<file path="src/rtl/img_pkg.sv">
// Shared constants and types for the image-processing stage.
// Defaults match the full-size frame; the core overrides per instance.
package img_pkg;

  localparam int IMG_WIDTH_D  = 2560;
  localparam int IMG_HEIGHT_D = 1440;
  localparam int DATA_WIDTH_D = 8;

  typedef enum logic {
    IDLE,
    RUN
  } state_t;

  function automatic int cnt_w(input int n);
    return (n > 1) ? $clog2(n) : 1;
  endfunction

  localparam int X_W_D = cnt_w(IMG_WIDTH_D);
  localparam int Y_W_D = cnt_w(IMG_HEIGHT_D);

endpackage

</file>
<file path="src/rtl/img_pixel_op.sv">
// Per-pixel operation: bypass or binary threshold.
// Purely combinational.
module img_pixel_op
  import img_pkg::*;
#(
  parameter int DATA_WIDTH = DATA_WIDTH_D
) (
  input  logic [DATA_WIDTH-1:0] raw,
  input  logic                  mode,
  input  logic [DATA_WIDTH-1:0] threshold,
  output logic [DATA_WIDTH-1:0] pixel
);

  always_comb begin
    pixel = raw;
    if (mode)
      pixel = (raw >= threshold) ? '1 : '0;
  end

endmodule

</file>
<file path="src/rtl/img_process_core.sv">
// Test-pattern source with per-pixel op and AXI4-Stream video output.
// Outputs are registered from the coordinates of the next pixel.
module img_process_core
  import img_pkg::*;
#(
  parameter int IMG_WIDTH  = IMG_WIDTH_D,
  parameter int IMG_HEIGHT = IMG_HEIGHT_D,
  parameter int DATA_WIDTH = DATA_WIDTH_D
) (
  input  logic                  clk,
  input  logic                  resetn,
  input  logic                  enable,
  input  logic                  mode,
  input  logic [DATA_WIDTH-1:0] threshold,
  output logic [DATA_WIDTH-1:0] m_axis_tdata,
  output logic                  m_axis_tvalid,
  input  logic                  m_axis_tready,
  output logic                  m_axis_tlast,
  output logic                  m_axis_tuser,
  output logic                  frame_done,
  output logic [15:0]           frame_cnt
);

  localparam int XW = cnt_w(IMG_WIDTH);
  localparam int YW = cnt_w(IMG_HEIGHT);
  localparam logic [XW-1:0] X_LAST = XW'(IMG_WIDTH - 1);
  localparam logic [YW-1:0] Y_LAST = YW'(IMG_HEIGHT - 1);

  state_t                  state;
  logic [XW-1:0]           x, nx;
  logic [YW-1:0]           y, ny;
  logic [DATA_WIDTH-1:0]   f, nf;
  logic                    mode_q;
  logic [DATA_WIDTH-1:0]   thr_q;

  logic                    xfer, eol, eof, start;
  logic                    sel_mode;
  logic [DATA_WIDTH-1:0]   sel_thr, raw, pix;

  assign xfer  = (state == RUN) && m_axis_tvalid && m_axis_tready;
  assign eol   = (x == X_LAST);
  assign eof   = eol && (y == Y_LAST);
  assign start = ((state == IDLE) && enable)
               || (xfer && eof && enable);

  always_comb begin
    nx = x;
    ny = y;
    nf = f;
    if (state == IDLE) begin
      nx = '0;
      ny = '0;
    end else if (eof) begin
      nx = '0;
      ny = '0;
      nf = f + 1'b1;
    end else if (eol) begin
      nx = '0;
      ny = y + 1'b1;
    end else begin
      nx = x + 1'b1;
    end
  end

  // A new frame picks up live mode/threshold; mid-frame uses the latched copy
  assign sel_mode = start ? mode : mode_q;
  assign sel_thr  = start ? threshold : thr_q;
  assign raw = DATA_WIDTH'(nx) + DATA_WIDTH'(ny) + nf;

  img_pixel_op #(
    .DATA_WIDTH(DATA_WIDTH)
  ) u_op (
    .raw      (raw),
    .mode     (sel_mode),
    .threshold(sel_thr),
    .pixel    (pix)
  );

  always_ff @(posedge clk or negedge resetn) begin
    if (!resetn) begin
      state         <= IDLE;
      x             <= '0;
      y             <= '0;
      f             <= '0;
      mode_q        <= 1'b0;
      thr_q         <= '0;
      m_axis_tdata  <= '0;
      m_axis_tvalid <= 1'b0;
      m_axis_tlast  <= 1'b0;
      m_axis_tuser  <= 1'b0;
      frame_done    <= 1'b0;
      frame_cnt     <= '0;
    end else begin
      frame_done <= 1'b0;
      unique case (state)
        IDLE: begin
          if (enable) begin
            state         <= RUN;
            mode_q        <= mode;
            thr_q         <= threshold;
            x             <= nx;
            y             <= ny;
            m_axis_tvalid <= 1'b1;
            m_axis_tdata  <= pix;
            m_axis_tuser  <= 1'b1;
            m_axis_tlast  <= (nx == X_LAST);
          end
        end
        RUN: begin
          if (xfer) begin
            x            <= nx;
            y            <= ny;
            f            <= nf;
            m_axis_tdata <= pix;
            m_axis_tuser <= (nx == '0) && (ny == '0);
            m_axis_tlast <= (nx == X_LAST);
            if (eof) begin
              frame_done <= 1'b1;
              frame_cnt  <= frame_cnt + 1'b1;
              if (enable) begin
                mode_q <= mode;
                thr_q  <= threshold;
              end else begin
                state         <= IDLE;
                m_axis_tvalid <= 1'b0;
                m_axis_tdata  <= '0;
                m_axis_tuser  <= 1'b0;
                m_axis_tlast  <= 1'b0;
              end
            end
          end
        end
        default: state <= IDLE;
      endcase
    end
  end

endmodule

</file>
<file path="config.mk">
export PLATFORM = ihp-sg13g2
export DESIGN_NAME = img_process_core
export DESIGN_NICKNAME = d
export VERILOG_FILES = /design/src/rtl/img_pkg.sv /design/src/rtl/img_pixel_op.sv /design/src/rtl/img_process_core.sv
export SDC_FILE = /design/constraint.sdc
export NUM_CORES = 1
export LEC_CHECK = 0
export BUFFER_PORTS_ARGS = -buffer_cell sg13g2_buf_2
export CORE_MARGIN = 22
export CORE_UTILIZATION = 28
export CTS_CLUSTER_SIZE = 6
export DETAILED_ROUTE_END_ITERATION = 10
export PLACE_DENSITY_LB_ADDON = 0.1
export SYNTH_ARGS = -nofsm -noshare
export SYNTH_HDL_FRONTEND = slang
export SYNTH_SLANG_ARGS = --single-unit
</file>
<file path="constraint.sdc">
create_clock -name clk -period 2.6 [get_ports clk]
set_input_delay 0 -clock clk [delete_from_list [all_inputs] [get_ports clk]]
set_output_delay 0 -clock clk [all_outputs]
set_load 0.1 [all_outputs]
</file>
# Yosys cells after proc, flatten, opt, wreduce, memory -nomap -nowiden
# Index checks and enable logic that the tools add are counted.
[op_classes] n_bitwise=1 div=0 n_lt_le_gt_ge=1 shift=0 n_mux=52 reduce_logical=15 mul=0 n_eq_ne=7 addsub=6
[op_table] cell="$mux W8" n=12
[op_table] cell="$mux W12" n=5
[op_table] cell="$mux W11" n=5
[op_table] cell="$pmux W8 S2" n=2
[op_table] cell="$eq A12 B12 Y1 const B" n=2
[op_table] cell="$pmux W12 S2" n=1
[op_table] cell="$pmux W11 S2" n=1
[op_table] cell="$mux W1" n=21
[op_table] cell="$add A16 B1 Y16 const B" n=1
[op_table] cell="$add A8 B8 Y8" n=2
[op_table] cell="$add A12 B1 Y12 const B" n=1
[op_table] cell="$logic_not A12 Y1" n=1
[op_table] cell="$add A11 B1 Y11 const B" n=1
[op_table] cell="$eq A11 B11 Y1 const B" n=1
[op_table] cell="$logic_not A11 Y1" n=1
[op_table] cell="$pmux W1 S2" n=5
[op_table] cell="$add A8 B1 Y8 const B" n=1
[op_table] cell="$ge A8 B8 Y1" n=1
[op_table] cell="$logic_and A1 B1 Y1" n=7
[op_table] cell="$reduce_and A2 Y1" n=3
[op_table] cell="$ne A2 B1 Y1 const B" n=2
[op_table] cell="$ne A2 B2 Y1 const B" n=2
[op_table] cell="$reduce_and A4 Y1" n=1
[op_table] cell="$reduce_and A3 Y1" n=1
[op_table] cell="other kinds (2)" n=2
[word_totals] ff_bits=69 rom_bits=0 elab_cells=94 inputBits=13 ramBits=0 latch_bits=0 memories=0

# Logic depth before layout (Yosys ltp)
# Gate-level depths: netlist of the first run.
[logic_depth] depth_word=13 mapped_depth=19

# Hierarchy
# From an unflattened synthesis of the first run, not the netlist that was laid out.
[unflattened] cells_unflattened=601 area_unflattened_um2=8831.6
[modules_own_cells] mod="img_process_core" cells_per_inst=553 n_inst=1 area_per_inst_um2=8383.4
[modules_own_cells] mod="img_pixel_op" cells_per_inst=48 n_inst=1 area_per_inst_um2=448.2

# Worst setup path after synthesis of the first run
# No wires, ideal clock.
[synth_path] path_kind="register to register" startpoint="register y[7]" endpoint="register m_axis_tdata[0]" arrival_ps=2630 period_less_slack_ps=2759 setup_time_ps=128 stages_incl_launch_ff=19 slack_ps=-159 path_cell_list="dfrbpq_1 nor2b_1 and4_1 buf_1 nand4_1 xnor2_1 xnor2_1 a21o_1 buf_1 nand4_1 a21o_1 o21ai_1 and4_1 buf_1 and4_1 nor4_1 a221oi_1 nand2_2 o21ai_1"
[synth_between] elab_chain_cells=13
[synth_lines] element="start: declaration" line="img_process_core.sv:31" text="logic [YW-1:0] y, ny;"
[synth_lines] element="start signal: assignment" line="img_process_core.sv:102" text="y <= ny;"
[synth_lines] element="start signal: assignment" line="img_process_core.sv:112" text="y <= ny;"
[synth_lines] element="$add A11 B1 Y11 or $eq A11 B11 Y1 (tied branches)" line="img_process_core.sv:59, img_process_core.sv:42"
[synth_lines] element="$mux W11 or $logic_and A1 B1 Y1 (tied branches)" line="img_process_core.sv:57, img_process_core.sv:42"
[synth_lines] element="$mux W11 (tied with other cells)" line="img_process_core.sv:53" text="end else if (eof) begin"
[synth_lines] element="$mux W11 (tied with other cells)" line="img_process_core.sv:50" text="if (state == IDLE) begin"
[synth_lines] element="$add A8 B8 Y8 or $logic_or A1 B1 Y1 (tied branches)" line="img_process_core.sv:68, img_process_core.sv:44"
[synth_lines] element="$add A8 B8 Y8 or $mux W8 (tied branches)" line="img_process_core.sv:68, img_process_core.sv:67"
[synth_lines] element="$ge A8 B8 Y1" line="img_pixel_op.sv:17" text="pixel = (raw >= threshold) ? '1 : '0;"
[synth_lines] element="$mux W8" line="img_pixel_op.sv:17"
[synth_lines] element="$mux W8" line="img_pixel_op.sv:16" text="if (mode)"
[synth_lines] element="$mux W8" line="img_process_core.sv:120" text="if (enable) begin"
[synth_lines] element="$mux W8" line="img_process_core.sv:117" text="if (eof) begin"
[synth_lines] element="$mux W8" line="img_process_core.sv:110" text="if (xfer) begin"
[synth_lines] element="$pmux W8 S2 (*)" line="img_process_core.sv:95" text="unique case (state)"
[synth_lines] element="end signal: assignment" line="img_process_core.sv:104" text="m_axis_tdata <= pix;"
[synth_lines] element="end signal: assignment" line="img_process_core.sv:114" text="m_axis_tdata <= pix;"
[synth_lines] element="end: declaration" line="img_process_core.sv:15" text="output logic [DATA_WIDTH-1:0] m_axis_tdata,"
# Mark *: on every way between the ends. The rest lies on a longest branch, timed or not. The select of a mux whose other input is x is not followed.
# A chain may end at the register's enable or synchronous reset.

# Worst setup path in the final report of the first run
[layout_path] startpoint="register x[11]" endpoint="register f[1]"
[layout_between] elab_chain_cells=4
[layout_lines] element="start: declaration" line="img_process_core.sv:30" text="logic [XW-1:0] x, nx;"
[layout_lines] element="start signal: assignment" line="img_process_core.sv:101" text="x <= nx;"
[layout_lines] element="start signal: assignment" line="img_process_core.sv:111" text="x <= nx;"
[layout_lines] element="$eq A12 B12 Y1" line="img_process_core.sv:41" text="assign eol = (x == X_LAST);"
[layout_lines] element="$logic_and A1 B1 Y1" line="img_process_core.sv:42" text="assign eof = eol && (y == Y_LAST);"
[layout_lines] element="$mux W8" line="img_process_core.sv:53"
[layout_lines] element="$mux W8" line="img_process_core.sv:50"
[layout_lines] element="end signal: assignment" line="img_process_core.sv:113" text="f <= nf;"
[layout_lines] element="end: declaration" line="img_process_core.sv:32" text="logic [DATA_WIDTH-1:0] f, nf;"
# No other way between the ends.

==> results of run 1 <==
power groups by stage:
stage          Sequential, mW  Clock [mW]  Combinational [mW]
2_1_floorplan            1.66           0               0.176
3_3_place_gp             1.54           0               0.426
3_5_place_dp             1.54           0               0.426
4_1_cts                  1.53        1.38               0.455
5_1_grt                  1.54        1.43               0.496
6_report                 1.53        1.34               0.456
sequential cells by signal, summed over array words and instances, names as in the netlist, 8 cells and up:
name and cells:
frame_cnt 16, x 12, y 11, f 8
m_axis_tdata 8, thr_q 8
cells by family (layout without fill, tap and decap cells):
group                  after synthesis  in the layout  synth area share
buffers and inverters               72            383            0.0630
AO/OA/AOI/OAI                      133            133             0.147
XOR/XNOR                            70             70             0.114
multiplexers                        14             14            0.0284
flip-flops                          69             69             0.378
AND/OR/NAND/NOR                    262            262             0.270
stage by stage:
stage | setup slack (ps) | power, mW | cell area (µm²) | util
floorplan | -126 | 1.83 | 8940 | -
global placement | -278 | 1.97 | 10400 | 0.328
detailed placement | -336 | 1.97 | 10400 | 0.328
CTS | -147 | 3.37 | 12000 | 0.378
global route | -437 | 3.46 | 12200 | 0.384
finish | -316 | 3.33 | 12200 | 0.384
final cells by class:
cell class                 instances  share of cell area
timing repair buffer             332               0.226
inverter                          23              0.0103
clock inverter                    11             0.00492
clock buffer                      17              0.0616
sequential                        69               0.280
multi-input combinational        479               0.418
cells in the mapped netlist (all sizes together) (3+ instances only):
cell,instances,share of area
a22oi,6,0.0073
inv,23,0.014
xnor2,54,0.088
nand2b,15,0.015
and4,14,0.023
buf,49,0.049
and3,10,0.014
nor2,41,0.035
or2,6,0.0061
nand4,23,0.028
nor4,6,0.0085
a21o,14,0.020
nor3,19,0.022
o21ai,66,0.067
and2,17,0.017
or3,3,0.0043
nand3,30,0.030
mux2,14,0.028
dfrbpq,69,0.38
nor2b,7,0.0071
nand2,69,0.056
a221oi,7,0.011
xor2,16,0.026
a21oi,40,0.041
per-layer routing:
layer	routed length (µm)	up-vias
Metal5	0	-
Metal4	744	0
Metal3	10400	123
Metal2	12000	2455
Metal1	-	2819
tightest hold or removal path: cells and delay by family:
family          cells  cell delay (ps)
buf+inv             1               60
compound gates      2              200
simple gates        2              100
repair_timing:
action	CTS	global route
resized for setup	24	16
endpoints found under the setup margin	11	16
setup buffers	71	20
hold buffers	10	1
pin swaps	23	20
endpoints found under the hold margin	11	3
how the worst max path moves through the flow:
stage                from  slack [ps]               to  cells after the start
finish              x[11]        -320             f[1]                     37
detailed placement   x[1]        -340  m_axis_tdata[2]                     18
floorplan            y[1]        -130  m_axis_tdata[0]                     17
global placement     x[1]        -280  m_axis_tdata[5]                     18
CTS                 x[11]        -150  m_axis_tdata[2]                     20
global route        x[11]        -440             f[1]                     37
==> reports/qor.txt, run 1 <==
===========================================================================================
Critical path data required time                                                    2770 ps
Fraction of final layout cells with drive strength greater than 1                     0.144
Classification of the worst setup path                                           reg -> reg
Max-cap viol count                                                                        0
Kind of cell adding the most delay to the critical path                        buffers and inverters
Residual overflow from global routing                                                     0
Violated checks                                                                max-fanout violations, negative setup slack
Cell Area, Synth                                                                0.00893 mm²
Global routing usage on Metal3                                                        0.103
Distinct cells, synth                                                                    33
Final setup violation count                                                               9
Global-route total usage across every layer                                          0.0643
Number of max-fanout violations in the final report                                       1
Synth Area per Inst                                                                14.4 µm²
Net count after synthesis                                                               633
TritonCTS clock tree                                                                   done
Maximum fanout along the worst path                                                       3
CTS H-Tree Depth                                                                          4
Data arrival time of the worst path                                                 3090 ps
Critical path endpoint category                                                   flip-flop
Die height                                                                           223 µm
Psw                                                                                  727 µW
Worst-case vdd ir drop                                                              5.89 mV
Routed via count                                                                       5397
Clock period minus final worst setup slack                                          2920 ps
Startpoint of the tightest hold check path                                             mode
Clock Skew                                                                          18.6 ps
Max_slew headroom                                                                     0.832
Boundary Pins                                                                            41
Count of nets after finishing                                                           935
Core ar.                                                                         0.0316 mm²
Longest Clk Path Bufs                                                                     2
Final Slew Violations                                                                     0
Pin count of the biggest net entering global routing                                     17
Kind of launch point of the worst setup path                                      flip-flop
Number of storage elements in the synthesis netlist                                      69
Leading register cell type out of synthesis                                    sg13g2_dfrbpq_1
Cells after DPL                                                                         808
Number of buffers inserted during clock tree synthesis                                   17
Taps Inserted                                                                             0
Global Route Metal4 Usage                                                           0.00145
Area of the die                                                                  0.0496 mm²
Layout overhead on the synthesized area                                               36.1%
Switching share of power                                                              0.218
Final wirelength                                                                   23100 µm
Most used cells in the layout excluding fill and tap cells                     sg13g2_buf_1 (242), sg13g2_buf_2 (69), sg13g2_o21ai_1 (66)
Number of design-rule violations left by the first detailed-router iteration            203
Number of inserted diodes                                                                 0
Internal portion of total power                                                     2.60 mW
Hold EP                                                                        m_axis_tdata[3]
Router iterations before antenna repair                                                   4
Antenna Violating Nets Remaining                                                          0
Post-Synthesis Cells                                                                    620
Buffers & Inverters on Critical Path                                                     32
Period utilization                                                                     1.12
Reg-to-reg critical path endpoint                                                      f[1]
Setup repair after global routing missed its margin                                    true
Count of cells along the worst register-to-register path                                 37
Library cell appearing most often on the critical path                         sg13g2_buf_1
Setup total negative slack                                                         -2040 ps
Antenna violations before repair                                                          0
Share of synthesized area occupied by flip-flops and latches                          0.378
Detailed-route vias per instance                                                       5.80
Area of all sequential standard cells                                           0.00340 mm²
Startpoint of the worst-slack reg-to-reg timing path                                  x[11]
Number of global-route vias before repair                                              5334
Logic gate share of total power                                                       0.137
Worst Setup Slack, final                                                            -316 ps
Number of fill cells                                                                   2061
Clock edge transition at the registers on the reported setup and hold paths           30 ps
Number of synthesis warnings                                                              1
Slew at the pin closest to its max-slew limit                                        422 ps
Cell at the slowest stage of the critical path                                 sg13g2_dfrbpq_2
Busiest layer in global routing                                                      Metal2
Maximum single-stage delay on the critical path                                      180 ps
Number of clock sinks                                                                    69
Half-perimeter wire length after placement                                         17700 µm
Worst-case register-to-register setup slack                                         -320 ps
Mean routed wirelength per cell                                                     24.8 µm
RePlAce Congestion                                                                    0.492
Max frequency                                                                     0.343 GHz
Total power density per cell area                                                274 mW/mm²
Hold violation total from the final report                                                0
Clock root buffer                                                              sg13g2_buf_8
Placement Rows                                                                           47
Count of buffers from port buffering                                                     40
Initial Utilization                                                                   0.282
Area occupied by multi-input gates                                              0.00508 mm²
Post-detailed-route DRC marker count                                                      0
Number of cells on the worst hold path                                                    5
Worst slack on hold paths                                                            114 ps
Status                                                                         finished with violations
Class of the most critical hold timing path                                       in -> reg
Power share of the clock group                                                        0.403
Most common cell after layout, fill and taps aside                             sg13g2_buf_1
Part of the total power dissipated in sequential elements                             0.460
Later-pin clock latency in the skew report                                           310 ps
Grt Metal2 use                                                                        0.159
Total leakage power                                                                 1280 nW
Global-route wire length before repair                                             35600 µm
Cell Count, Final, Fillers Out                                                          931
Horiz. Die Dim                                                                       223 µm
===========================================================================================
Note: power is estimated with default switching activity, not from simulation.
==> run 2, diff against run 1 <==
Settings changed: CORE_UTILIZATION 28 to 55.
==> run 2 against run 1 <==
  * The run still ends with max-fanout violations, negative setup slack unresolved
  * Final cell count shrank 5.3%
  * Critical path depth shrank 17
  * Die area shrank 41%
  * Via count grew 0.70%
  * Combinational power shrank 3%
  * Critical endpoint is now m_axis_tdata[2]
  * First-iteration DRC count grew 44%
  * Global-route usage grew 3.2 points
  * Clock skew shrank 9.3 ps
  * Design area shrank 5.8%
  * Routed wire length shrank 10%
  * Non-clock buffer count shrank 49
  * Power shrank 17%
==> reports/qor.txt, run 2 (same netlist as run 1, synthesis figures left out) <==
===========================================================================================
Longest Clk Path Bufs                                                                     2
Placement Rows                                                                           33
Global-route total usage across every layer                                          0.0960
Placed Area                                                                      0.0102 mm²
Max frequency                                                                     0.355 GHz
Total leakage power                                                                  347 nW
Violated checks                                                                max-fanout violations, negative setup slack
Clock Skew                                                                          9.26 ps
Routed via count                                                                       5435
Register bank with the most flops                                                 frame_cnt
Number of inserted diodes                                                                 0
Count of nets after finishing                                                           886
Post-detailed-route DRC marker count                                                      0
Period utilization                                                                     1.08
Startpoint of the worst-slack reg-to-reg timing path                                   y[4]
Residual overflow from global routing                                                     0
Final wirelength                                                                   20800 µm
Boundary Pins                                                                            41
Flip-flop count of the largest register, all copies and words added                      16
Startpoint of the tightest hold check path                                     threshold[0]
Pre-CTS setup slack                                                                 -198 ps
RePlAce Congestion                                                                    0.496
TritonCTS clock tree                                                                   done
CTS H-Tree Depth                                                                          4
Slew at the pin closest to its max-slew limit                                        421 ps
Setup repair after global routing missed its margin                                    true
Antenna Violating Nets Remaining                                                          0
Critical path endpoint category                                                   flip-flop
Clock root buffer                                                              sg13g2_buf_4
Later-pin clock latency in the skew report                                           340 ps
Max_slew headroom                                                                     0.832
Hold EP                                                                            thr_q[0]
Maximum fanout along the worst path                                                       8
Worst Setup Slack, final                                                            -213 ps
Number of design-rule violations left by the first detailed-router iteration            292
Count of buffers from port buffering                                                     40
Count of cells along the worst register-to-register path                                 20
Antenna violations before repair                                                          0
Most common cell after layout, fill and taps aside                             sg13g2_buf_1
Total power density per cell area                                                242 mW/mm²
Initial Utilization                                                                   0.563
Half-perimeter wire length after placement                                         15500 µm
Clock edge transition at the registers on the reported setup and hold paths           30 ps
Horiz. Die Dim                                                                       171 µm
Class of the most critical hold timing path                                       in -> reg
Share of the core filled with cells                                                   0.722
Pin count of the biggest net entering global routing                                     17
Data arrival time of the worst path                                                 3010 ps
Worst-case vdd ir drop                                                              6.66 mV
Most used cells in the layout excluding fill and tap cells                     sg13g2_buf_1 (197), sg13g2_o21ai_1 (66), sg13g2_buf_2 (66)
Number of global-route vias before repair                                              5131
Number of buffers inserted during clock tree synthesis                                   17
Global-route wire length before repair                                             32300 µm
Largest registers ranked by flip-flop count                                    frame_cnt x16, x x12, y x11
Mean routed wirelength per cell                                                     23.6 µm
Final setup violation count                                                               8
Reg-to-reg critical path endpoint                                              m_axis_tdata[2]
Clock period minus final worst setup slack                                          2810 ps
Taps Inserted                                                                             0
Classification of the worst setup path                                           reg -> reg
Router iterations before antenna repair                                                   7
Layout overhead on the synthesized area                                               28.3%
Final Slew Violations                                                                     0
Final Instance Area                                                              0.0115 mm²
Worst slack on hold paths                                                            241 ps
Detailed-route vias per instance                                                       6.16
Number of clock sinks                                                                    69
Core ar.                                                                         0.0159 mm²
Status                                                                         finished with violations
Hold violation total from the final report                                                0
Critical path data required time                                                    2790 ps
Kind of launch point of the worst setup path                                      flip-flop
Area of the die                                                                  0.0294 mm²
Die height                                                                           171 µm
Number of max-fanout violations in the final report                                       1
Worst-case register-to-register setup slack                                         -210 ps
Fraction of final layout cells with drive strength greater than 1                     0.154
Number of cells on the worst hold path                                                    3
Max-cap viol count                                                                        0
===========================================================================================
[run 2: per-layer routing]
layer / global-route usage / vias up / wire length, µm
Metal5: 0 / - / 5
Metal4: 0.00365 / 2 / 1470
Metal3: 0.139 / 256 / 8530
Metal2: 0.256 / 2468 / 10800
Metal1: - / 2709 / -
[run 2: where the power goes]
group          switching, mW  total (mW)  internal [mW]
clock network          0.318       0.794          0.476
registers             0.0227        1.53           1.51
logic                  0.297       0.444          0.146
[run 2: cell type report]
cell class / count / area (µm²)
Sequential cell: 69 / 3410
Inverter: 23 / 125
Fill cell: 762 / 4410
Timing Repair Buffer: 283 / 2390
Multi-Input combinational cell: 479 / 5090
Clock inverter: 11 / 59.9
Clock buffer: 17 / 392
[run 2: critical path, stage by stage (launching register included)]
cell             delay (ps)
sg13g2_dfrbpq_1         200
sg13g2_and4_1           180
sg13g2_buf_2             90
sg13g2_nand2_1           90
sg13g2_nor4_2           170
sg13g2_xor2_1           140
sg13g2_buf_2            130
sg13g2_buf_1            100
sg13g2_nor2_1            40
sg13g2_or3_1            150
sg13g2_nand4_1           60
sg13g2_buf_4            100
sg13g2_nand3_1          120
sg13g2_buf_1            100
sg13g2_and4_1            90
sg13g2_nor4_2           200
sg13g2_and4_1           210
sg13g2_nor4_1            40
sg13g2_a221oi_1         170
sg13g2_nand2_2          150
sg13g2_o21ai_1          120
[run 2: how the worst max path moves through the flow]
stage | startpoint | to | slack (ps) | cells after the start
3_5_place_dp | x[7] | m_axis_tdata[2] | -200 | 18
4_1_cts | x[2] | m_axis_tdata[2] | -80 | 20
5_1_grt | x[7] | m_axis_tdata[2] | -430 | 17
3_3_place_gp | x[2] | m_axis_tdata[0] | -150 | 19
6_report | y[4] | m_axis_tdata[2] | -210 | 20
2_1_floorplan | y[1] | m_axis_tdata[0] | -130 | 17
[run 2: what timing repair did]
action,in CTS,in global routing
setup buffers,27,29
gates resized for setup,29,23
pin swaps,41,32
endpoints found under the hold margin,16,0
cloned,0,0
setup endpoints to repair,9,11
hold buffers,12,0
[run 2: per-stage QoR]
step | power (mW) | setup TNS [ps] | cells
after floorplan | 1.83 | -1010 | 620
after global placement | 1.95 | -1200 | 788
after detailed placement | 1.96 | -1340 | 788
after CTS | 2.78 | -391 | 855
after global routing | 2.87 | -3300 | 882
final | 2.77 | -1470 | 882
==> run 3, diff against run 2 <==
Settings changed: ABC_AREA from default to 1, CORE_UTILIZATION 55 to 54.
==> run 3 against run 2 <==
  * The run still ends with max-fanout violations, negative setup slack unresolved
  * Clock skew down 4.4 ps
  * Hold slack worse by 200 ps
  * Area after synthesis down 16%
  * Highest routed layer is now Metal4
==> reports/qor.txt, run 3 <==
===========================================================================================
Register bank with the most flops                                                 frame_cnt
Share of the synthesized area in the top cell type                                    0.453
Most area-consuming cells after synthesis                                      sg13g2_dfrbpq_1 (45%), sg13g2_nand2_1 (11%), sg13g2_nor2_1 (6.1%)
Max frequency                                                                     0.338 GHz
Total power density per cell area                                                530 mW/mm²
Leading register cell type out of synthesis                                    sg13g2_dfrbpq_1
Detailed-route vias per instance                                                       5.45
Number of synthesis warnings                                                              1
Overall power consumption                                                           5.13 mW
Distinct cells, synth                                                                    30
Share of synthesized area occupied by flip-flops and latches                          0.453
Count of nets after finishing                                                           771
Kind of cell adding the most delay to the critical path                        buffers and inverters
Largest registers ranked by flip-flop count                                    frame_cnt x16, x x12, y x11
Router iterations before antenna repair                                                   4
Boundary Pins                                                                            41
Number of clock sinks                                                                    69
Maximum single-stage delay on the critical path                                      190 ps
Library cell appearing most often on the critical path                         sg13g2_buf_1
Count of buffers from port buffering                                                     40
Cell Area, Synth                                                                0.00747 mm²
Number of storage elements in the synthesis netlist                                      69
Class of the most critical hold timing path                                       in -> reg
Clock root buffer                                                              sg13g2_buf_4
Mean routed wirelength per cell                                                     20.5 µm
Net count after synthesis                                                               554
Classification of the worst setup path                                           reg -> reg
Longest Clk Path Bufs                                                                     2
Number of global-route vias before repair                                              4010
Fraction of final layout cells with drive strength greater than 1                     0.166
Worst slack on hold paths                                                           40.5 ps
Taps Inserted                                                                             0
Global-route total usage across every layer                                          0.0792
Number of max-fanout violations in the final report                                       1
Data arrival time of the worst path                                                 3180 ps
Max-cap viol count                                                                        0
Final wirelength                                                                   15700 µm
Setup total negative slack                                                         -2410 ps
Total leakage power                                                                  284 nW
Final Slew Violations                                                                     0
Worst Setup Slack, final                                                            -357 ps
Post-detailed-route DRC marker count                                                      0
Pre-CTS setup slack                                                                 -190 ps
Number of design-rule violations left by the first detailed-router iteration            190
Leading post-synthesis cells by instance count                                 sg13g2_nand2_1 (112), sg13g2_dfrbpq_1 (69), sg13g2_inv_1 (66)
Number of fill cells                                                                    637
Kind of launch point of the worst setup path                                      flip-flop
Largest area contributor in the netlist                                        sg13g2_dfrbpq_1
CTS H-Tree Depth                                                                          4
Synth Area per Inst                                                                13.8 µm²
Antenna violations before repair                                                          0
Slew at the pin closest to its max-slew limit                                        317 ps
Critical path endpoint category                                                   flip-flop
Half-perimeter wire length after placement                                         11000 µm
Initial Utilization                                                                   0.562
Most used cells in the layout excluding fill and tap cells                     sg13g2_buf_1 (146), sg13g2_nand2_1 (98), sg13g2_inv_1 (75)
Post-Synthesis Cells                                                                    541
Clock Skew                                                                          4.88 ps
Residual overflow from global routing                                                     0
Final setup violation count                                                              12
TritonCTS clock tree                                                                   done
Number of inserted diodes                                                                 0
Placement Rows                                                                           30
Most common cell in the synthesized netlist                                    sg13g2_nand2_1
Metal3 wire length                                                                  6420 µm
Antenna Violating Nets Remaining                                                          0
Period utilization                                                                     1.14
Horiz. Die Dim                                                                       162 µm
Global-route wire length before repair                                             24000 µm
Number of buffers inserted during clock tree synthesis                                   17
RePlAce Congestion                                                                    0.525
Maximum fanout along the worst path                                                       3
Pin count of the biggest net entering global routing                                     17
Hold violation total from the final report                                                0
Setup repair after global routing missed its margin                                    true
Layout overhead on the synthesized area                                               29.4%
Clock edge transition at the registers on the reported setup and hold paths           30 ps
Most common cell after layout, fill and taps aside                             sg13g2_buf_1
Flip-flop count of the largest register, all copies and words added                      16
Cell at the slowest stage of the critical path                                 sg13g2_dfrbpq_1
Critical path data required time                                                    2820 ps
Later-pin clock latency in the skew report                                           340 ps
Worst-case vdd ir drop                                                              11.5 mV
Routed via count                                                                       4180
Status                                                                         finished with violations
Clock period minus final worst setup slack                                          2960 ps
Area of the die                                                                  0.0261 mm²
Max_slew headroom                                                                     0.874
Core ar.                                                                         0.0133 mm²
Metal2 WL                                                                           8610 µm
Die height                                                                           162 µm
Detail Route Metal4 WL                                                               659 µm
Violated checks                                                                max-fanout violations, negative setup slack
Buffers & Inverters on Critical Path                                                     17
===========================================================================================
[run 3: worst register-to-register path: cells and delay by family, from the launching register on]
kind	cells	stage delay (ps)
buffers and inverters	17	1400
xor gates and xnor gates	1	150
and+or+nand+nor	12	1110
DFF	1	190
[run 3: what timing repair did]
| item | 4_1_cts | 5_1_grt |
|---|---|---|
| pin swaps | 0 | 13 |
| hold buffers | 13 | 0 |
| setup endpoints to repair | 10 | 14 |
| resized for setup | 7 | 21 |
| endpoints found under the hold margin | 16 | 0 |
| setup buffers | 26 | 53 |
| gates cloned | 0 | 0 |
[run 3: final timing paths]
check | cells past startpoint | slack (ps) | start | endpoint
max | 30 | -360 | x[2] | m_axis_tdata[0]
min | 4 | 40 | m_axis_tready | f[2]
max reg2reg | 30 | -360 | x[2] | m_axis_tdata[0]
min reg2reg | 1 | 290 | frame_cnt[15] | frame_cnt[15]
max in group asynchronous | 5 | 1540 | resetn | frame_cnt[7]
min in group asynchronous | 2 | 260 | resetn | thr_q[6]
[run 3: cell families after synthesis]
| family | Yosys count | share of synthesized area |
|---|---|---|
| compound gates | 58 | 0.0734 |
| xor+xnor | 33 | 0.0642 |
| simple gates | 296 | 0.330 |
| flops | 69 | 0.453 |
| buf+inv | 81 | 0.0705 |
| mux | 4 | 0.00972 |
[run 3: cell type report]
class	count	area, µm²	share of cell area
flip-flops and latches	69	3380	0.350
repair buffers	210	1740	0.180
inverters	69	388	0.0402
clock inverters	11	59.9	0.00620
clock buffers	17	392	0.0406
multi-input cells	391	3700	0.383
[run 3: layer usage]
layer	vias to the layer above	global-route usage	part of all wire
Metal1	2221	-	-
Metal2	1848	0.205	0.55
Metal3	111	0.119	0.41
Metal4	0	0.00246	0.042
Metal5	-	0	0
[run 3: stage by stage]
step | area, µm² | util | instances
2_1_floorplan | 7510 | - | 541
3_3_place_gp | 8370 | 0.630 | 655
3_5_place_dp | 8370 | 0.630 | 655
4_1_cts | 9260 | 0.697 | 722
5_1_grt | 9660 | 0.728 | 767
6_report | 9660 | 0.728 | 767
[run 3: power by group]
| part | switching, mW | internal, mW | total, mW |
|---|---|---|---|
| combinational | 1.50 | 0.983 | 2.48 |
| clock | 0.319 | 0.476 | 0.796 |
| sequential | 0.109 | 1.74 | 1.85 |
| total | 1.93 | 3.20 | 5.13 |
